This design was run with a modified .lib file in place of the original IHP SG13G2 PDK's. Gate delays, capacitances and power were changed (see the excerpt below), so these are not the results of the original IHP SG13G2. The PDK's .lef, .gds and wire RC files are unchanged.

[config.mk]
export PLATFORM = ihp-sg13g2
export DESIGN_NAME = div_control_unit
export DESIGN_NICKNAME = d
export VERILOG_FILES = /design/src/rtl/div_pkg.sv /design/src/rtl/div_control_unit.sv
export SDC_FILE = /design/constraint.sdc
export NUM_CORES = 1
export LEC_CHECK = 0
export BUFFER_PORTS_ARGS = -buffer_cell sg13g2_buf_2
export CAP_MARGIN = 10
export CORE_AREA = 17 17 80 83
export CTS_CLUSTER_SIZE = 6
export DETAILED_ROUTE_END_ITERATION = 10
export DIE_AREA = 0 0 97 100
export LIB_FILES = /design/modified/sg13g2_stdcell_typ_1p20V_25C.lib
export PLACE_DENSITY_LB_ADDON = 0.25
export SLEW_MARGIN = 20
export SYNTH_ARGS = -nofsm -noshare
export SYNTH_HDL_FRONTEND = slang
export SYNTH_SLANG_ARGS = --single-unit
[constraint.sdc]
create_clock -name clk -period 3 [get_ports clk]
set_input_delay 0.3 -clock clk [delete_from_list [all_inputs] [get_ports clk]]
set_output_delay 0.3 -clock clk [all_outputs]
set_load 0.02 [all_outputs]
[src/rtl/div_pkg.sv]
// Shared definitions for the non-restoring division control unit.
//   - ALU opcodes driven on alu_op
//   - bank input-mux select codes driven on in_mux_add
//   - register-bank indices used by the micro-program
//   - controller state enumeration and the decoded control word
package div_pkg;

  // ALU opcodes
  localparam logic [2:0] PASS_A = 3'd0;
  localparam logic [2:0] PASS_B = 3'd1;
  localparam logic [2:0] ADD    = 3'd2;
  localparam logic [2:0] SUB    = 3'd3;
  localparam logic [2:0] SHL    = 3'd4;
  localparam logic [2:0] INC    = 3'd5;

  // Bank input-mux selects
  localparam logic [2:0] MUX_INA   = 3'd0;
  localparam logic [2:0] MUX_INB   = 3'd1;
  localparam logic [2:0] MUX_CONST = 3'd2;
  localparam logic [2:0] MUX_ALU   = 3'd3;
  localparam logic [2:0] MUX_BANK  = 3'd4;

  // Register-bank indices
  localparam logic [3:0] R_ALUA = 4'd1;
  localparam logic [3:0] R_ALUB = 4'd2;
  localparam logic [3:0] R_Q    = 4'd3;
  localparam logic [3:0] R_REM  = 4'd7;

  typedef enum logic [3:0] {
    ST_IDLE,
    ST_LD_A,
    ST_LD_B,
    ST_CHK,
    ST_DZ,
    ST_Q_LD,
    ST_Q_SHL,
    ST_A_LD,
    ST_A_SHL,
    ST_A_LD2,
    ST_OP,
    ST_Q_LD2,
    ST_QBIT,
    ST_R_LD,
    ST_R_ADD,
    ST_DONE
  } state_e;

  // One micro-instruction worth of datapath controls
  typedef struct packed {
    logic       we;
    logic [3:0] reg_add;
    logic [2:0] in_mux;
    logic [3:0] out_mux;
    logic [7:0] cnst;
    logic [2:0] alu_op;
    logic       alu_cin;
  } ctrl_t;

endpackage

[src/rtl/div_control_unit.sv]
// Microprogrammed controller for an 8-bit by 7-bit non-restoring divider.
// Quotient ends in R3, remainder in R7.
// Ports:
//   clk, rst              clock, synchronous active-high reset
//   start                 begin a division (sampled only in IDLE)
//   alu_n, alu_z, alu_c   ALU status: sign, zero, shifted-out bit
//   in_mux_add, cu_const  bank input select and constant
//   we, reg_add           bank write enable / address
//   out_mux_add           bank read-port address
//   alu_op, alu_cin       ALU opcode and shift-in bit
//   busy, done, div_zero  status
module div_control_unit
  import div_pkg::*;
#(
  parameter int         ITER     = 8,
  parameter logic [3:0] IDLE_REG = 4'd15
) (
  input  logic       clk,
  input  logic       rst,
  input  logic       start,
  input  logic       alu_n,
  input  logic       alu_z,
  input  logic       alu_c,
  output logic [2:0] in_mux_add,
  output logic [7:0] cu_const,
  output logic       we,
  output logic [3:0] reg_add,
  output logic [3:0] out_mux_add,
  output logic [2:0] alu_op,
  output logic       alu_cin,
  output logic       busy,
  output logic       done,
  output logic       div_zero
);

  localparam int CNT_W = $clog2(ITER + 1);

  state_e           state_reg, state_next;
  logic [CNT_W-1:0] cnt_reg;
  logic             q_msb_reg;
  logic             a_neg_reg;
  logic             div_zero_reg;
  ctrl_t            ctrl;

  // Micro-op decoder. Non-writing states park the address on IDLE_REG so a
  // stale write enable downstream can only hit the unused register.
  function automatic ctrl_t decode(input state_e s, input logic a_neg_i,
                                   input logic q_msb_i);
    ctrl_t c;
    c.we      = 1'b0;
    c.reg_add = IDLE_REG;
    c.in_mux  = MUX_INA;
    c.out_mux = 4'd0;
    c.cnst    = 8'h00;
    c.alu_op  = PASS_A;
    c.alu_cin = 1'b0;
    case (s)
      ST_LD_A: begin
        c.we = 1'b1; c.reg_add = R_Q; c.in_mux = MUX_INA;
      end
      ST_LD_B: begin
        c.we = 1'b1; c.reg_add = R_ALUB; c.in_mux = MUX_INB;
      end
      ST_CHK: begin
        // PASS_B exposes the divisor on the zero flag
        c.we = 1'b1; c.reg_add = R_REM; c.in_mux = MUX_CONST;
        c.cnst = 8'h00; c.alu_op = PASS_B;
      end
      ST_DZ: begin
        c.we = 1'b1; c.reg_add = R_Q; c.in_mux = MUX_CONST; c.cnst = 8'hFF;
      end
      ST_Q_LD, ST_Q_LD2: begin
        c.we = 1'b1; c.reg_add = R_ALUA; c.in_mux = MUX_BANK; c.out_mux = R_Q;
      end
      ST_A_LD, ST_A_LD2, ST_R_LD: begin
        c.we = 1'b1; c.reg_add = R_ALUA; c.in_mux = MUX_BANK; c.out_mux = R_REM;
      end
      ST_Q_SHL: begin
        c.we = 1'b1; c.reg_add = R_Q; c.in_mux = MUX_ALU; c.alu_op = SHL;
      end
      ST_A_SHL: begin
        // Quotient MSB shifted out of Q enters the bottom of A
        c.we = 1'b1; c.reg_add = R_REM; c.in_mux = MUX_ALU; c.alu_op = SHL;
        c.alu_cin = q_msb_i;
      end
      ST_OP: begin
        c.we = 1'b1; c.reg_add = R_REM; c.in_mux = MUX_ALU;
        c.alu_op = a_neg_i ? ADD : SUB;
      end
      ST_QBIT: begin
        // Shifted Q has a zero LSB, so INC sets the new quotient bit
        if (!a_neg_i) begin
          c.we = 1'b1; c.reg_add = R_Q; c.in_mux = MUX_ALU; c.alu_op = INC;
        end
      end
      ST_R_ADD: begin
        c.we = 1'b1; c.reg_add = R_REM; c.in_mux = MUX_ALU; c.alu_op = ADD;
      end
      default: ;
    endcase
    return c;
  endfunction

  // State register
  always_ff @(posedge clk) begin
    if (rst) state_reg <= ST_IDLE;
    else     state_reg <= state_next;
  end

  // Next-state logic
  always_comb begin
    state_next = state_reg;
    case (state_reg)
      ST_IDLE:  if (start) state_next = ST_LD_A;
      ST_LD_A:  state_next = ST_LD_B;
      ST_LD_B:  state_next = ST_CHK;
      ST_CHK:   state_next = alu_z ? ST_DZ : ST_Q_LD;
      ST_DZ:    state_next = ST_DONE;
      ST_Q_LD:  state_next = ST_Q_SHL;
      ST_Q_SHL: state_next = ST_A_LD;
      ST_A_LD:  state_next = ST_A_SHL;
      ST_A_SHL: state_next = ST_A_LD2;
      ST_A_LD2: state_next = ST_OP;
      ST_OP:    state_next = ST_Q_LD2;
      ST_Q_LD2: state_next = ST_QBIT;
      ST_QBIT: begin
        if (cnt_reg == CNT_W'(1)) state_next = a_neg_reg ? ST_R_LD : ST_DONE;
        else                      state_next = ST_Q_LD;
      end
      ST_R_LD:  state_next = ST_R_ADD;
      ST_R_ADD: state_next = ST_DONE;
      ST_DONE:  state_next = ST_IDLE;
      default:  state_next = ST_IDLE;
    endcase
  end

  // Internal control flops: iteration counter and flag captures
  always_ff @(posedge clk) begin
    if (rst) begin
      cnt_reg      <= '0;
      q_msb_reg    <= 1'b0;
      a_neg_reg    <= 1'b0;
      div_zero_reg <= 1'b0;
    end else begin
      case (state_reg)
        ST_IDLE:  if (start) div_zero_reg <= 1'b0;
        ST_CHK: begin
          a_neg_reg    <= 1'b0;
          div_zero_reg <= 1'b0;
          cnt_reg      <= CNT_W'(ITER);
        end
        ST_DZ:    div_zero_reg <= 1'b1;
        ST_Q_SHL: q_msb_reg    <= alu_c;
        ST_OP:    a_neg_reg    <= alu_n;
        ST_QBIT:  cnt_reg      <= cnt_reg - CNT_W'(1);
        default: ;
      endcase
    end
  end

  // Moore output decode
  always_comb begin
    ctrl        = decode(state_reg, a_neg_reg, q_msb_reg);
    we          = ctrl.we;
    reg_add     = ctrl.reg_add;
    in_mux_add  = ctrl.in_mux;
    out_mux_add = ctrl.out_mux;
    cu_const    = ctrl.cnst;
    alu_op      = ctrl.alu_op;
    alu_cin     = ctrl.alu_cin;
    busy        = (state_reg != ST_IDLE);
    done        = (state_reg == ST_DONE);
    div_zero    = div_zero_reg;
  end

endmodule

[ihp-sg13g2_excerpts/config.mk]
# From ihp-sg13g2/config.mk (excerpt)
# The design's config.mk overrides what is set with ?=.
export DONT_USE_CELLS += \
sg13g2_lgcp_1 \
sg13g2_sighold \
sg13g2_slgcp_1 \
sg13g2_dfrbp_2
export IO_PLACER_V ?= Metal2
export IO_PLACER_H ?= Metal3
export CORE_MARGIN ?= 17.5
export PLACE_DENSITY ?= 0.65
export MIN_ROUTING_LAYER    ?= Metal2
export MAX_ROUTING_LAYER    ?= Metal5
[ihp-sg13g2_excerpts/tech.lef]
# From ihp-sg13g2/lef/sg13g2_tech.lef (excerpt)
LAYER Metal2
  TYPE ROUTING ;
  DIRECTION VERTICAL ;
  PITCH 0.48 ;
  WIDTH 0.20 ;
END Metal2
LAYER Metal3
  TYPE ROUTING ;
  DIRECTION HORIZONTAL ;
  PITCH 0.42 ;
  WIDTH 0.20 ;
END Metal3
LAYER Metal4
  TYPE ROUTING ;
  DIRECTION VERTICAL ;
  PITCH 0.48 ;
  WIDTH 0.20 ;
END Metal4
LAYER Metal5
  TYPE ROUTING ;
  DIRECTION HORIZONTAL ;
  PITCH 0.42 ;
  WIDTH 0.20 ;
END Metal5
# From ihp-sg13g2/lef/sg13g2_stdcell.lef (excerpt)
SITE CoreSite
  CLASS CORE ;
  SIZE 0.48 BY 3.78 ;
END CoreSite
[ihp-sg13g2_excerpts/setRC.tcl]
# From ihp-sg13g2/setRC.tcl (excerpt)
# Resistance in kohm and capacitance in pF, per um of wire. Final timing uses extracted values instead.
set_layer_rc -layer Metal2 -resistance 2.53519E-03 -capacitance 1.69121E-04
set_layer_rc -layer Metal3 -resistance 1.54329E-03 -capacitance 1.82832E-04
set_layer_rc -layer Metal4 -resistance 6.31424E-04 -capacitance 1.66454E-04
set_layer_rc -layer Metal5 -resistance 6.84051E-04 -capacitance 8.57431E-05
set_wire_rc -signal -resistance 2.07259E-03 -capacitance 1.73072E-04
set_wire_rc -clock -resistance 2.48603E-03 -capacitance 1.44812E-04
[ihp-sg13g2_excerpts/modified/cells.lib]
/* modified .lib (not the original values) */
/* Excerpt of the modified library that the flow read. It holds, for a selection of cell families,
   the type with the most total area after synthesis (run 1). Some cells of the worst setup path
   after synthesis (run 1) are included. Delay tables are given for some arcs of that path, cut to
   the rows and columns near its slews and loads. The other tables are samples, cut to their first
   index points. Other cells, attributes and tables are omitted. */
/* /design/modified/sg13g2_stdcell_typ_1p20V_25C.lib (modified) */
library (sg13g2_stdcell_typ_1p20V_25C) {
  delay_model : table_lookup;
  capacitive_load_unit (1,pf);
  leakage_power_unit : "1pW";
  time_unit : "1ns";
  voltage_unit : "1V";
  nom_voltage : 1.2;
  power_lut_template (POWER_7x7ds1) {
    variable_1 : input_transition_time;
    variable_2 : total_output_net_capacitance;
  }
  lu_table_template (TIMING_DELAY_7x7ds1) {
    variable_1 : input_net_transition;
    variable_2 : total_output_net_capacitance;
  }
  power_lut_template (passive_POWER_7x1ds1) {
    variable_1 : input_transition_time;
  }
  cell (sg13g2_a21oi_1) {
    area : 9.072;
    cell_leakage_power : 137.372;
    pin (Y) {
      direction : "output";
      function : "!((A1*A2)+B1)";
      timing () {
        related_pin : "A1";
        timing_sense : negative_unate;
        timing_type : combinational;
        cell_rise (TIMING_DELAY_7x7ds1) {
          index_1 ("0.0186, 0.0966, 0.174");
          index_2 ("0.001, 0.0234");
          values ( \
            "0.0516012, 0.196573", \
            "0.0799126, 0.232278", \
            "0.0954103, 0.262297" \
          );
        }
      }
    }
    pin (A1) {
      direction : "input";
      capacitance : 0.00388796;
    }
    pin (A2) {
      direction : "input";
      capacitance : 0.00393384;
    }
    pin (B1) {
      direction : "input";
      capacitance : 0.00371299;
    }
  }
  cell (sg13g2_and2_1) {
    area : 9.072;
    cell_leakage_power : 127.977;
    pin (X) {
      direction : "output";
      function : "(A*B)";
      timing () {
        related_pin : "A";
        timing_sense : positive_unate;
        timing_type : combinational;
        cell_rise (TIMING_DELAY_7x7ds1) {
          index_1 ("0.0186, 0.0966");
          index_2 ("0.001, 0.0234, 0.039");
          values ( \
            "0.0914905, 0.186413, 0.246723", \
            "0.135912, 0.232178, 0.292383" \
          );
        }
      }
    }
    pin (A) {
      direction : "input";
      capacitance : 0.00239001;
    }
    pin (B) {
      direction : "input";
      capacitance : 0.00238395;
    }
  }
  cell (sg13g2_buf_1) {
    area : 7.2576;
    cell_leakage_power : 140.103;
    pin (X) {
      direction : "output";
      function : "A";
      timing () {
        related_pin : "A";
        timing_sense : positive_unate;
        timing_type : combinational;
        cell_rise (TIMING_DELAY_7x7ds1) {
          index_1 ("0.0966, 0.174, 0.3294, 0.6408");
          index_2 ("0.001, 0.0234");
          values ( \
            "0.150183, 0.270103", \
            "0.187856, 0.30911", \
            "0.240563, 0.366894", \
            "0.311421, 0.450704" \
          );
        }
      }
    }
    pin (A) {
      direction : "input";
      capacitance : 0.00289714;
    }
  }
  cell (sg13g2_buf_2) {
    area : 9.072;
    pin (X) {
      direction : "output";
      function : "A";
      timing () {
        related_pin : "A";
        timing_sense : positive_unate;
        timing_type : combinational;
        cell_fall (TIMING_DELAY_7x7ds1) {
          index_1 ("0.0186, 0.0966");
          index_2 ("0.001, 0.0468, 0.078");
          values ( \
            "0.110496, 0.221848, 0.285448", \
            "0.176165, 0.28987, 0.353623" \
          );
        }
      }
    }
    pin (A) {
      direction : "input";
      capacitance : 0.00335265;
    }
  }
  cell (sg13g2_buf_8) {
    area : 23.5872;
    pin (X) {
      direction : "output";
      function : "A";
      timing () {
        related_pin : "A";
        timing_sense : positive_unate;
        timing_type : combinational;
        cell_fall (TIMING_DELAY_7x7ds1) {
          index_1 ("0.0186, 0.0966");
          index_2 ("0.001, 0.1872");
          values ( \
            "0.114104, 0.232737", \
            "0.181358, 0.302181" \
          );
        }
      }
    }
    pin (A) {
      direction : "input";
      capacitance : 0.0109642;
    }
  }
  cell (sg13g2_dfrbpq_1) {
    area : 48.9888;
    cell_leakage_power : 888.298;
    pin (Q) {
      direction : "output";
      function : "IQ";
      timing () {
        related_pin : "CLK";
        timing_sense : non_unate;
        timing_type : rising_edge;
        cell_fall (TIMING_DELAY_7x7ds1) {
          index_1 ("0.0186, 0.0966");
          index_2 ("0.001, 0.0234, 0.039");
          values ( \
            "0.293141, 0.397324, 0.463089", \
            "0.364599, 0.469021, 0.535046" \
          );
        }
      }
    }
    pin (CLK) {
      direction : "input";
      capacitance : 0.00296356;
      internal_power () {
        rise_power (passive_POWER_7x1ds1) {
          index_1 ("0.0186, 0.0966");
          values ( \
            "0.00740136, 0.00714254" \
          );
        }
      }
    }
    pin (D) {
      direction : "input";
      capacitance : 0.00151899;
    }
    pin (RESET_B) {
      direction : "input";
      capacitance : 0.00544273;
    }
    ff (IQ,IQN) {
      clear : "RESET_B'";
      clocked_on : "CLK";
      next_state : "D";
    }
  }
  cell (sg13g2_inv_1) {
    area : 5.4432;
    cell_leakage_power : 57.3329;
    pin (Y) {
      direction : "output";
      function : "!(A)";
      timing () {
        related_pin : "A";
        timing_sense : negative_unate;
        timing_type : combinational;
        cell_rise (TIMING_DELAY_7x7ds1) {
          index_1 ("0.174, 0.3294");
          index_2 ("0.001, 0.0234, 0.039");
          values ( \
            "0.0727052, 0.236714, 0.310518", \
            "0.0903315, 0.313238, 0.406329" \
          );
        }
      }
    }
    pin (A) {
      direction : "input";
      capacitance : 0.00326889;
    }
  }
  cell (sg13g2_mux2_1) {
    area : 18.144;
    cell_leakage_power : 278.363;
    pin (X) {
      direction : "output";
      function : "(!S*A0)+(S*A1)";
      timing () {
        related_pin : "A0";
        timing_sense : positive_unate;
        timing_type : combinational;
        cell_rise (TIMING_DELAY_7x7ds1) {
          index_1 ("0.0186, 0.0966");
          index_2 ("0.001, 0.0234");
          values ( \
            "0.144638, 0.273928", \
            "0.209655, 0.339554" \
          );
        }
      }
    }
    pin (A0) {
      direction : "input";
      capacitance : 0.0030308;
    }
    pin (A1) {
      direction : "input";
      capacitance : 0.00314422;
    }
    pin (S) {
      direction : "input";
      capacitance : 0.00550484;
    }
  }
  cell (sg13g2_nand2_1) {
    area : 7.2576;
    cell_leakage_power : 88.5577;
    pin (Y) {
      direction : "output";
      function : "!(A*B)";
    }
    pin (A) {
      direction : "input";
      capacitance : 0.00357855;
    }
    pin (B) {
      direction : "input";
      capacitance : 0.00369287;
    }
  }
  cell (sg13g2_nand3_1) {
    area : 9.072;
    pin (Y) {
      direction : "output";
      function : "!(A*B*C)";
      timing () {
        related_pin : "B";
        timing_sense : negative_unate;
        timing_type : combinational;
        cell_fall (TIMING_DELAY_7x7ds1) {
          index_1 ("0.0186, 0.0966, 0.174");
          index_2 ("0.001, 0.0234");
          values ( \
            "0.0778396, 0.275419", \
            "0.115779, 0.325675", \
            "0.140798, 0.371732" \
          );
        }
      }
      timing () {
        related_pin : "C";
        timing_sense : negative_unate;
        timing_type : combinational;
        cell_rise (TIMING_DELAY_7x7ds1) {
          index_1 ("0.0186, 0.0966, 0.174");
          index_2 ("0.001, 0.0234");
          values ( \
            "0.0458244, 0.140005", \
            "0.0901603, 0.203804", \
            "0.115748, 0.255789" \
          );
        }
      }
    }
    pin (A) {
      direction : "input";
      capacitance : 0.00357091;
    }
    pin (B) {
      direction : "input";
      capacitance : 0.00373177;
    }
    pin (C) {
      direction : "input";
      capacitance : 0.00369417;
    }
  }
  cell (sg13g2_nor2_1) {
    area : 7.2576;
    cell_leakage_power : 143.458;
    pin (Y) {
      direction : "output";
      function : "!(A+B)";
      timing () {
        related_pin : "A";
        timing_sense : negative_unate;
        timing_type : combinational;
        cell_rise (TIMING_DELAY_7x7ds1) {
          index_1 ("0.0186, 0.0966, 0.174");
          index_2 ("0.001, 0.0234, 0.039");
          values ( \
            "0.0457232, 0.18848, 0.286339", \
            "0.0715156, 0.222404, 0.320592", \
            "0.0855301, 0.252004, 0.351444" \
          );
        }
      }
      internal_power () {
        related_pin : "B";
        rise_power (POWER_7x7ds1) {
          index_1 ("0.0186, 0.0966, 0.174");
          index_2 ("0.001, 0.0234");
          values ( \
            "0.00188939, 0.00224278", \
            "0.00181883, 0.00202853", \
            "0.00194916, 0.00200982" \
          );
        }
      }
    }
    pin (A) {
      direction : "input";
      capacitance : 0.00361841;
    }
    pin (B) {
      direction : "input";
      capacitance : 0.00347368;
    }
  }
  cell (sg13g2_o21ai_1) {
    area : 9.072;
    cell_leakage_power : 195.026;
    pin (Y) {
      direction : "output";
      function : "!((A1+A2)*B1)";
      timing () {
        related_pin : "A1";
        timing_sense : negative_unate;
        timing_type : combinational;
        cell_rise (TIMING_DELAY_7x7ds1) {
          index_1 ("0.0186, 0.0966, 0.174");
          index_2 ("0.001, 0.0234, 0.039");
          values ( \
            "0.115636, 0.386875, 0.572602", \
            "0.164953, 0.442935, 0.629153", \
            "0.197019, 0.490913, 0.677812" \
          );
        }
      }
      internal_power () {
        related_pin : "B1";
        rise_power (POWER_7x7ds1) {
          index_1 ("0.0186, 0.0966, 0.174");
          index_2 ("0.001, 0.0234");
          values ( \
            "0.00172614, 0.00224959", \
            "0.00156982, 0.00200902", \
            "0.00172095, 0.00186158" \
          );
        }
      }
    }
    pin (A1) {
      direction : "input";
      capacitance : 0.00418072;
    }
    pin (A2) {
      direction : "input";
      capacitance : 0.00414234;
    }
    pin (B1) {
      direction : "input";
      capacitance : 0.00397994;
    }
  }
  cell (sg13g2_or2_1) {
    area : 9.072;
    cell_leakage_power : 165.449;
    pin (X) {
      direction : "output";
      function : "(A+B)";
      timing () {
        related_pin : "A";
        timing_sense : positive_unate;
        timing_type : combinational;
        cell_rise (TIMING_DELAY_7x7ds1) {
          index_1 ("0.0186, 0.0966, 0.174");
          index_2 ("0.001, 0.0234, 0.039");
          values ( \
            "0.072713, 0.15782, 0.213848", \
            "0.120654, 0.206436, 0.262533", \
            "0.151571, 0.238475, 0.294519" \
          );
        }
      }
    }
    pin (A) {
      direction : "input";
      capacitance : 0.0033575;
    }
    pin (B) {
      direction : "input";
      capacitance : 0.00312408;
    }
  }
  cell (sg13g2_tiehi) {
    area : 7.2576;
    cell_leakage_power : 101.616;
    pin (L_HI) {
      direction : "output";
      function : "1";
    }
  }
  cell (sg13g2_xnor2_1) {
    area : 14.5152;
    cell_leakage_power : 356.424;
    pin (Y) {
      direction : "output";
      function : "!(A^B)";
      timing () {
        related_pin : "A";
        timing_sense : non_unate;
        timing_type : combinational;
        cell_rise (TIMING_DELAY_7x7ds1) {
          index_1 ("0.0186, 0.0966");
          index_2 ("0.001, 0.0234, 0.039");
          values ( \
            "0.0658193, 0.225562, 0.33438", \
            "0.0991447, 0.264485, 0.373744" \
          );
        }
      }
    }
    pin (A) {
      direction : "input";
      capacitance : 0.00680237;
    }
    pin (B) {
      direction : "input";
      capacitance : 0.00615686;
    }
  }
}
# results with the modified .lib
Word level (Yosys, flattened, before mapping)
Index checks and enable logic that the tools add are counted.

Logic and storage cells: 52. Input bits: 6. Output and inout bits: 27. Register bits after elaboration: 11.

Multiplexer cells: 17. Reduce and logical (&&, ||, !) cells: 12. Equal/unequal tests: 17. Add/subtract/negate cells: 1.

Operators with widths (number): $pmux 8 s8 (1); $pmux 4 s15 (1); $eq 4x4->1 const B (8); $eq 4x3->1 const B (4); $mux 8 (2); $pmux 3 s5 (1); $eq 4x1->1 const B (2); $eq 4x2->1 const B (2); $mux 4 (2); $pmux 4 s2 (1); $pmux 3 s2 (1); $reduce_or 2->1 (3); $reduce_or 3->1 (2); $reduce_or 5->1 (1); $logic_not 4->1 (1); $mux 1 (4); $reduce_bool 2->1 (2); $reduce_bool 4->1 (1); $sub 4x1->4 const B (1); $mux 3 (1); $pmux 1 s3 (1); $reduce_bool 3->1 (1); $mux 2 (1); $ne 2x2->1 const B (1); other kinds (2) (2).

Longest topological paths before layout
Gate-level depths: netlist (run 1).

Depth after elaboration: 3. Gate-level depth with buffers: 6. Depth with buffers taken out: 4.

Least setup slack after synthesis (run 1)
Ideal clock, no wire load.

Path kind: register to output. From: register state_reg[2]. To: output port out_mux_add[0]. Buffers on the path: 3. Setup slack: 0.856 ns. Cell stages (with the launch flop): 7. Arrival time: 1.844 ns. Data required time: 2.700 ns. Cell sequence: dfrbpq_1 buf_8 buf_2 nand3_1 nand3_1 inv_1 buf_1.

Longest elaborated chain between the ends: 3. Elaborated cells on any way between the ends: 8. Those cells by class: eq/ne: 5; mux: 1; reduce/logical: 2.

Ends and longest elaborated chain: start, declared (line div_control_unit.sv:38) `state_e state_reg, state_next;`; start signal, assigned (line div_control_unit.sv:107) `else state_reg <= state_next;`; $eq 4x3->1 or $eq 4x4->1 (tied branches) (line div_control_unit.sv:57) `case (s)`; $reduce_or 3->1 or $reduce_or 2->1 (tied branches) (line div_control_unit.sv:57); $pmux 3 s2 (*) (line div_control_unit.sv:57); end, declared (line div_control_unit.sv:28) `output logic [3:0] out_mux_add,`.

Mark *: on every way between the ends. The rest lies on a longest branch, timed or not.

Worst setup path in the final report (run 1)
From: register state_reg[2]. To: output port alu_op[0].

Longest elaborated chain between the ends: 3. Elaborated cells on any way between the ends: 8. Those cells by class: eq/ne: 6; mux: 1; reduce/logical: 1.

Ends and longest elaborated chain: $eq 4x4->1 or $eq 4x3->1 (tied branches) (line div_control_unit.sv:57); $reduce_or 2->1 (no source line); $pmux 3 s5 (*) (line div_control_unit.sv:57); end, declared (line div_control_unit.sv:29) `output logic [2:0] alu_op,`.

Marks and branches as above.

Use of the excerpt's cells after synthesis (run 1)
Cells by type: dfrbpq_1 (number 11, area of all instances 538.9 um^2); o21ai_1 (number 15, area of all instances 136.1 um^2); nor2_1 (number 14, area of all instances 101.6 um^2); a21oi_1 (number 10, area of all instances 90.7 um^2); nand2_1 (number 12, area of all instances 87.1 um^2); buf_1 (number 11, area of all instances 79.8 um^2); buf_8 (number 3, area of all instances 70.8 um^2); nand3_1 (number 5, area of all instances 45.4 um^2); inv_1 (number 8, area of all instances 43.5 um^2); and2_1 (number 4, area of all instances 36.3 um^2); or2_1 (number 4, area of all instances 36.3 um^2); xnor2_1 (number 2, area of all instances 29.0 um^2); buf_2 (number 2, area of all instances 18.1 um^2); mux2_1 (number 1, area of all instances 18.1 um^2); tiehi (number 1, area of all instances 7.3 um^2); other types (13) (number 28, area of all instances 302.9 um^2); total (number 131, area of all instances 1642.0 um^2).

Worst setup path after synthesis (run 1), arc by arc
Ideal clock, no wire load.

Path kind: register to output. Launch clock arrival: 0.0000 ns.

Arcs: dfrbpq_1 (pins CLK->Q, edge in and out rise->fall, slew at the input 0.0000 ns, fanout 1, load 0.0108 pF, cell delay 0.3216 ns, output arrival 0.3216 ns); buf_8 (pins A->X, edge in and out fall->fall, slew at the input 0.0808 ns, fanout 10, load 0.0342 pF, cell delay 0.1892 ns, output arrival 0.5108 ns); buf_2 (pins A->X, edge in and out fall->fall, slew at the input 0.0548 ns, fanout 10, load 0.0425 pF, cell delay 0.2428 ns, output arrival 0.7536 ns); nand3_1 (pins C->Y, edge in and out fall->rise, slew at the input 0.1377 ns, fanout 1, load 0.0039 pF, cell delay 0.1201 ns, output arrival 0.8736 ns); nand3_1 (pins B->Y, edge in and out rise->fall, slew at the input 0.0963 ns, fanout 2, load 0.0232 pF, cell delay 0.3237 ns, output arrival 1.1974 ns); inv_1 (pins A->Y, edge in and out fall->rise, slew at the input 0.3245 ns, fanout 3, load 0.0259 pF, cell delay 0.3255 ns, output arrival 1.5228 ns); buf_1 (pins A->X, edge in and out rise->rise, slew at the input 0.2571 ns, fanout 1, load 0.0200 pF, cell delay 0.3212 ns, output arrival 1.8440 ns).

Arrival time: 1.8440 ns. Data required time: 2.7000 ns. Setup slack: 0.8560 ns.

# results with the modified .lib
==> impl_metrics.env, run 1 <==
export IMPL_setup_tns_ns=0
export IMPL_maxCapViolations=0
export IMPL_period_share_pct=88.85
export IMPL_pin_count=33
export IMPL_cpMostUsedCell="buf_1"
export IMPL_vias=922
export IMPL_die_x_um=97
export IMPL_slowest_stage="dfrbpq_1"
export IMPL_maxSlewViolCount=0
export IMPL_whs_ns=0.2010
export IMPL_crit_type="reg -> out"
export IMPL_required_ns=2.70
export IMPL_grt_max_degree=9
export IMPL_post_dp_hpwl_mm=2.897
export IMPL_min_from="alu_c"
export IMPL_synth_area_top_cells="dfrbpq_1 (33%), o21ai_1 (8.3%), nor2_1 (6.2%)"
export IMPL_crit_reg2reg_launch="state_reg[3]$_SDFFE_PP0P_"
export IMPL_leakagePower_nw=203.2
export IMPL_cts_htree_levels=1
export IMPL_critPathMaxStageDelay_ns=0.56
export IMPL_clock_root_buffer="buf_2"
export IMPL_grt_pass1_wl_mm=5.738
export IMPL_synth_most_common_cell="o21ai_1"
export IMPL_num_rows=16
export IMPL_grtUsageTotal_pct=5.393
export IMPL_worstPathArrival_ns=2.37
export IMPL_start_util_pct=43.51
export IMPL_ys_warn_count=1
export IMPL_grt_pass1_vias=934
export IMPL_synth_area_leader_cell="dfrbpq_1"
export IMPL_viasPerCell=5.488
export IMPL_cts_repair_resized=0
export IMPL_portBuffers=31
export IMPL_drv_fanout=0
export IMPL_ant_nets=0
export IMPL_hold_buffers=0
export IMPL_startpoint_type="flop"
export IMPL_critPathLaunch="state_reg[2]$_SDFFE_PP0P_"
export IMPL_synth_area_um2=1642
export IMPL_ys_flop_type="dfrbpq_1"
export IMPL_insertion_delay_ns=0.35
export IMPL_vdd_drop_max_mv=2.363
export IMPL_cts_clk_slew_worst_paths_ns=0.15
export IMPL_wire_per_inst_um=20.70
export IMPL_min_period_ns=2.665
export IMPL_coreArea_um2=3774
export IMPL_min_path_type="in -> reg"
export IMPL_rsz0062_at_grt="no"
export IMPL_setup_worst_path_end_class="primary output"
export IMPL_cts_tree="done"
export IMPL_tap_cells=0
export IMPL_crit_chain="buf_1 -> buf_1 -> xnor2_1 -> o21ai_1 -> buf_2"
export IMPL_synth_distinct_cells=28
export IMPL_ys_ff_latch=11
export IMPL_fin_worst_skew_ns=0.02487
export IMPL_global_route_overflow_total=0
export IMPL_drt_pass1_iter_count=4
export IMPL_die_area_um2=9700
export IMPL_drc=0
export IMPL_first_iter_violations=81
export IMPL_clock_path_buffers=2
export IMPL_nNetsFinal=175
export IMPL_tightest_slew_ns=0.4629
export IMPL_max_freq_mhz=375.2
export IMPL_netlist_instances=131
export IMPL_cts_sinks=11
export IMPL_synth_common_cells="o21ai_1 (15), nor2_1 (14), nand2_1 (12), buf_1 (11), dfrbpq_1 (11)"
export IMPL_die_y_um=100
export IMPL_cp_max_fo=8
export IMPL_n_antenna_cell=0
export IMPL_outcome="finished clean"
export IMPL_antenna_found_initial=0
export IMPL_syn2layout_area_growth_pct=15.91
export IMPL_setup_viol=0
export IMPL_avgSynthCellArea_um2=12.53
export IMPL_power_density_nw_per_um2=156.6
export IMPL_ys_seq_area_share_pct=32.82
export IMPL_relSlewSlack_pct=81.54
export IMPL_hold_violations=0
export IMPL_place_gp_congestion=0.5584
export IMPL_drive_gt1_share_pct=21.43
export IMPL_post_cts_setup_buffer_count=0
export IMPL_wirelength_mm=3.478
export IMPL_cts_buffers=3
export IMPL_netlist_area_leader_share_pct=32.82
[metrics by stage]
| step | power (mW) | std cells | utilization [%] | area (um^2) | setup slack, ns |
|---|---|---|---|---|---|
| 2_1_floorplan | 0.2234 | 141 | - | 1715 | 0.8560 |
| 3_3_place_gp | 0.2466 | 164 | 49.57 | 1871 | 0.9160 |
| 3_5_place_dp | 0.2473 | 164 | 49.57 | 1871 | 0.8298 |
| 4_1_cts | 0.2997 | 168 | 50.43 | 1903 | 0.3468 |
| 5_1_grt | 0.3177 | 168 | 50.43 | 1903 | 0.1037 |
| 6_report | 0.2980 | 168 | 50.43 | 1903 | 0.3345 |
[power by group]
part	internal [mW]	switching (mW)
Clock	0.0179	0.0368
Sequential	0.136	0.00541
Combinational	0.0325	0.0697
[area by class of cell]
type | count | area, um^2
tie cells | 12 | 87.09
clock buffers | 3 | 27.22
clock inverters | 1 | 5.443
fillers | 245 | 1871
multi-input cells | 92 | 847.3
inverters | 8 | 43.55
repair buffers | 41 | 353.8
flip-flops and latches | 11 | 538.9
[worst max-delay path: cells and delay by family (launching register included)]
kind	cells	cell delay, ns
buffers and inverters	3	1.10
DFF	1	0.56
AOI/OAI and AO/OA	1	0.21
xor gates and xnor gates	1	0.15
[per-layer routing]
metal   vias up  track usage [%]  routed length (um)
Metal1      492                -                   -
Metal2      407            14.44                1862
Metal3       21            8.090                1495
Metal4        2                0                 111
Metal5        -                0                   9
[logic make-up (layout without fill, tap and decap cells)]
logic type | count (synthesis) | count (layout) | synth area share [%]
other cells | 2 | 12 | 0.8840
xor+xnor | 2 | 2 | 1.768
mux | 1 | 1 | 1.105
flops | 11 | 11 | 32.82
buf+inv | 26 | 53 | 14.70
compound gates | 30 | 30 | 17.68
simple gates | 59 | 59 | 31.05
[final timing paths]
kind              depth (start not counted)  slack, ns                       to
setup reg to reg                          5       0.83  cnt_reg[1]$_SDFFE_PP0P_
hold reg to reg                           2       0.62  cnt_reg[3]$_SDFFE_PP0P_
setup / recovery                          5       0.33                alu_op[0]
hold / removal                            3       0.20   q_msb_reg$_SDFFE_PP0P_
[layout by cell type, fill, tap and decap left out]
cell type / instances
nand2b_1: 3
o21ai_1: 15
xnor2_1: 2
nor4_1: 2
buf_1: 10
nand2_1: 12
tiehi: 11
nor2_1: 14
nand4_1: 1
nor3_2: 1
dfrbpq_1: 11
inv_1: 9
nand3b_1: 2
mux2_1: 1
nor2b_1: 6
tielo: 1
nor3_1: 4
or2_1: 4
buf_2: 34
a22oi_1: 2
a21oi_1: 10
nand3_1: 5
and2_1: 4
nor2_2: 1
a21o_1: 1
a221oi_1: 2
Power figures use the tool's default switching activity.
==> inputs of run 2 (changes only) <==
==> constraint.sdc (replaced) <==
create_clock -name clk -period 3 [get_ports clk]
set_input_delay 0.3 -clock clk [delete_from_list [all_inputs] [get_ports clk]]
set_output_delay 0.3 -clock clk [all_outputs]
set_load 0.01 [all_outputs]
# results with the modified .lib
==> run 2 against run 1 <==
Against the previous run:
- total power shrank 3.7%
- via count up 1.3%
- clock power shrank 1%
- critical endpoint unchanged
- highest routed layer is now Metal4
==> impl_metrics.env, run 2 (same netlist as run 1, synthesis figures left out) <==
export IMPL_clock_root_buffer="buf_2"
export IMPL_cts_buffers=3
export IMPL_layout_common_cells="buf_2 (34), o21ai_1 (15), nor2_1 (14), nand2_1 (12)"
export IMPL_worstPathArrival_ns=2.38
export IMPL_outcome="finished clean"
export IMPL_cts_clk_slew_worst_paths_ns=0.14
export IMPL_max_freq_mhz=373.5
export IMPL_hold_buffers=0
export IMPL_drv_fanout=0
export IMPL_die_y_um=100
export IMPL_n_antenna_cell=0
export IMPL_ant_nets=0
export IMPL_slowest_stage="dfrbpq_1"
export IMPL_cts_tree="done"
export IMPL_coreArea_um2=3774
export IMPL_antenna_found_initial=0
export IMPL_grt_pass1_vias=931
export IMPL_cp_max_fo=8
export IMPL_syn2layout_area_growth_pct=15.91
export IMPL_grt_max_degree=9
export IMPL_cts_htree_levels=1
export IMPL_maxCapViolations=0
export IMPL_cts_sinks=11
export IMPL_drive_gt1_share_pct=21.43
export IMPL_place_gp_congestion=0.5731
export IMPL_leakagePower_nw=204.6
export IMPL_setup_viol=0
export IMPL_die_area_um2=9700
export IMPL_crit_chain="buf_1 -> buf_1 -> xnor2_1 -> o21ai_1 -> buf_2"
export IMPL_viasPerCell=5.560
export IMPL_fin_util_pct=50.43
export IMPL_pin_count=33
export IMPL_final_cells=168
export IMPL_fill_cells=249
export IMPL_stdcell_area_um2=1903
export IMPL_setup_tns_ns=0
export IMPL_period_share_pct=89.24
export IMPL_mostFrequentLayoutCell="buf_2"
export IMPL_cts_repair_resized=0
export IMPL_cpMostUsedCell="buf_1"
export IMPL_grt_pass1_wl_mm=5.752
export IMPL_wire_per_inst_um=21.47
export IMPL_global_route_overflow_total=0
export IMPL_setup_worst_path_end_class="primary output"
export IMPL_insertion_delay_ns=0.34
export IMPL_fin_worst_skew_ns=0.01564
export IMPL_startpoint_type="flop"
export IMPL_hold_violations=0
export IMPL_rsz0062_at_grt="no"
export IMPL_crit_type="reg -> out"
export IMPL_power_density_nw_per_um2=150.8
export IMPL_nNetsFinal=175
export IMPL_first_iter_violations=52
export IMPL_start_util_pct=43.51
export IMPL_min_path_type="in -> reg"
export IMPL_critPathMaxStageDelay_ns=0.56
export IMPL_finalPower_mw=0.2869
export IMPL_relSlewSlack_pct=82.40
export IMPL_clock_path_buffers=2
export IMPL_maxSlewViolCount=0
export IMPL_placed_area_um2=1871
export IMPL_die_x_um=97
export IMPL_vias=934
export IMPL_tightest_slew_ns=0.4413
export IMPL_r2r_setup_slack_ns=0.80
export IMPL_vdd_drop_max_mv=1.545
export IMPL_drt_pass1_iter_count=4
export IMPL_post_dp_hpwl_mm=2.976
export IMPL_post_cts_setup_buffer_count=0
export IMPL_placed_cells=164
export IMPL_wirelength_mm=3.607
export IMPL_min_period_ns=2.677
export IMPL_portBuffers=31
export IMPL_tap_cells=0
export IMPL_required_ns=2.70
export IMPL_num_rows=16
export IMPL_grtUsageTotal_pct=5.471
export IMPL_drc=0
run 2: cell counts in the layout (fill, tap and decap cells not counted):
Identical to the previous run, type by type.
run 2: final timing paths:
check	start	end	cells after the start
hold / removal	alu_c	q_msb_reg$_SDFFE_PP0P_	3
setup reg to reg	state_reg[2]$_SDFFE_PP0P_	state_reg[1]$_SDFFE_PP0P_	5
setup / recovery	state_reg[2]$_SDFFE_PP0P_	alu_op[0]	5
hold reg to reg	cnt_reg[3]$_SDFFE_PP0P_	cnt_reg[3]$_SDFFE_PP0P_	2
run 2: per-layer routing:
layer | global-route usage, % | vias to the layer above | routed length [um]
Metal1 | - | 494 | -
Metal2 | 15.08 | 412 | 1931
Metal3 | 7.748 | 28 | 1525
Metal4 | 0.2131 | 0 | 150
Metal5 | 0 | - | 0
run 2: cell type report:
cell class / count / area (um^2) / area share [%]
Inverter: 8 / 43.55 / 2.288
Sequential cell: 11 / 538.9 / 28.31
Multi-Input combinational cell: 92 / 847.3 / 44.52
Clock buffer: 3 / 27.22 / 1.430
Tie cell: 12 / 87.09 / 4.576
Timing Repair Buffer: 41 / 353.8 / 18.59
Clock inverter: 1 / 5.443 / 0.2860
run 2: critical path, delay by kind of cell, from the launching register on:
family | cells | cell delay, ns
flip-flops | 1 | 0.56
XOR/XNOR | 1 | 0.16
AO/OA/AOI/OAI | 1 | 0.21
buffers and inverters | 3 | 1.10
run 2: where the power goes:
part           internal (mW)  switching (mW)  total, mW
logic                 0.0323          0.0574     0.0898
clock network         0.0178          0.0360     0.0540
registers              0.136         0.00754      0.143
total                  0.186           0.101      0.287
run 2: metrics by stage:
step | worst slack, ns | hold slack, ns
2_1_floorplan | 1.139 | 0.3871
3_3_place_gp | 0.9426 | 0.5708
3_5_place_dp | 0.8194 | 0.5801
4_1_cts | 0.3424 | 0.2055
5_1_grt | 0.1438 | 0.1991
6_report | 0.3229 | 0.2103
==> inputs of run 3 (changes only) <==
--- a/config.mk
+++ b/config.mk
@@ -12,7 +12,8 @@
 export DETAILED_ROUTE_END_ITERATION = 10
 export DIE_AREA = 0 0 97 100
 export LIB_FILES = /design/modified/sg13g2_stdcell_typ_1p20V_25C.lib
-export PLACE_DENSITY_LB_ADDON = 0.25
+export PLACE_DENSITY = 0.74
+export SKIP_LAST_GASP = 1
 export SLEW_MARGIN = 20
 export SYNTH_ARGS = -nofsm -noshare
 export SYNTH_HDL_FRONTEND = slang
# results with the modified .lib
==> run 3 against run 2 <==
Against the previous run:
- sequential share of layout area down 0.11 points
- combinational power is 2.6% higher
- register-to-register slack better by 0.03 ns
==> impl_metrics.env, run 3 (same netlist as run 1, synthesis figures left out) <==
export IMPL_grtUsageTotal_pct=5.371
export IMPL_cp_max_fo=8
export IMPL_startpoint_type="flop"
export IMPL_insertion_delay_ns=0.35
export IMPL_setup_viol=0
export IMPL_drt_pass1_iter_count=4
export IMPL_viasPerCell=5.538
export IMPL_cts_tree="done"
export IMPL_vias=936
export IMPL_maxCapViolations=0
export IMPL_drive_gt1_share_pct=21.30
export IMPL_layout_common_cells="buf_2 (34), o21ai_1 (15), nor2_1 (14), nand2_1 (12)"
export IMPL_syn2layout_area_growth_pct=16.35
export IMPL_global_route_overflow_total=0
export IMPL_setup_tns_ns=0
export IMPL_hold_violations=0
export IMPL_grt_pass1_vias=934
export IMPL_cts_repair_resized=0
export IMPL_power_density_nw_per_um2=149.8
export IMPL_tap_cells=0
export IMPL_num_rows=16
export IMPL_wire_per_inst_um=20.15
export IMPL_mostFrequentLayoutCell="buf_2"
export IMPL_die_y_um=100
export IMPL_place_gp_congestion=0.5340
export IMPL_vdd_drop_max_mv=1.433
export IMPL_grt_max_degree=9
export IMPL_cts_clk_slew_worst_paths_ns=0.14
export IMPL_required_ns=2.70
export IMPL_crit_chain="buf_1 -> nand2_1 -> o21ai_1 -> a221oi_1 -> buf_2"
export IMPL_period_share_pct=85.18
export IMPL_grt_pass1_wl_mm=5.709
export IMPL_start_util_pct=43.51
export IMPL_slowest_stage="dfrbpq_1"
export IMPL_outcome="finished clean"
export IMPL_portBuffers=31
export IMPL_cts_buffers=3
export IMPL_tightest_slew_ns=0.4266
export IMPL_die_x_um=97
export IMPL_coreArea_um2=3774
export IMPL_clock_root_buffer="buf_2"
export IMPL_max_freq_mhz=391.3
export IMPL_fin_worst_skew_ns=0.01715
export IMPL_drc=0
export IMPL_crit_type="reg -> out"
export IMPL_ant_nets=0
export IMPL_cts_sinks=11
export IMPL_relSlewSlack_pct=82.99
export IMPL_min_path_type="in -> reg"
export IMPL_n_antenna_cell=0
export IMPL_clock_path_buffers=2
export IMPL_rsz0062_at_grt="no"
export IMPL_cts_htree_levels=1
export IMPL_whs_ns=0.2338
export IMPL_drv_fanout=0
export IMPL_maxSlewViolCount=0
export IMPL_leakagePower_nw=207.5
export IMPL_die_area_um2=9700
export IMPL_worstPathArrival_ns=2.26
export IMPL_pin_count=33
export IMPL_post_cts_setup_buffer_count=0
export IMPL_hold_buffers=0
export IMPL_min_period_ns=2.555
export IMPL_wirelength_mm=3.406
export IMPL_post_dp_hpwl_mm=2.835
export IMPL_critPathMaxStageDelay_ns=0.55
export IMPL_first_iter_violations=59
export IMPL_setup_worst_path_end_class="primary output"
export IMPL_nNetsFinal=176
export IMPL_antenna_found_initial=0
-- run 3: final timing paths --
check                             from                       to  slack (ns)  cells after the start
max          state_reg[2]$_SDFFE_PP0P_            in_mux_add[1]        0.44                      5
min                              alu_c   q_msb_reg$_SDFFE_PP0P_        0.23                      3
max reg2reg  state_reg[3]$_SDFFE_PP0P_  cnt_reg[1]$_SDFFE_PP0P_        0.83                      5
min reg2reg    cnt_reg[3]$_SDFFE_PP0P_  cnt_reg[3]$_SDFFE_PP0P_        0.63                      2
-- run 3: worst max-delay path: cells and delay by family, from the launching register on --
| family | cells | cell delay [ns] |
|---|---|---|
| AOI/OAI and AO/OA | 2 | 0.40 |
| buffers and inverters | 2 | 0.68 |
| DFF | 1 | 0.55 |
| and+or+nand+nor | 1 | 0.28 |
-- run 3: final cells by class --
cell class	count	area, um^2
Fill cell	238	1863
Multi-Input combinational cell	92	847.3
Sequential cell	11	538.9
Timing Repair Buffer	42	361.1
Tie cell	12	87.09
Inverter	8	43.55
Clock buffer	3	27.22
Clock inverter	1	5.443
-- run 3: report_power, final --
group          total, mW  switching [mW]  internal [mW]
logic             0.0921          0.0594         0.0327
registers          0.141         0.00556          0.136
clock network     0.0529          0.0350         0.0178
total              0.286          0.0999          0.186
-- run 3: layer usage --
| metal | share of wire, % | vias to the layer above | wire, um | global-route usage (%) |
|---|---|---|---|---|
| Metal2 | 56 | 425 | 1893 | 14.70 |
| Metal3 | 42 | 13 | 1429 | 7.824 |
| Metal1 | - | 496 | - | - |
| Metal4 | 1.8 | 2 | 62 | 0 |
| Metal5 | 0.62 | - | 21 | 0 |
-- run 3: metrics by stage --
step | std cells | power [mW] | setup WS [ns] | utilization [%] | cell area (um^2)
finish | 169 | 0.2863 | 0.4445 | 50.63 | 1911
global route | 169 | 0.3071 | 0.2182 | 50.63 | 1911
CTS | 169 | 0.2891 | 0.4251 | 50.63 | 1911
detailed placement | 165 | 0.2374 | 0.9126 | 49.76 | 1878
global placement | 165 | 0.2358 | 0.9318 | 49.76 | 1878
floorplan | 141 | 0.2127 | 1.139 | - | 1715
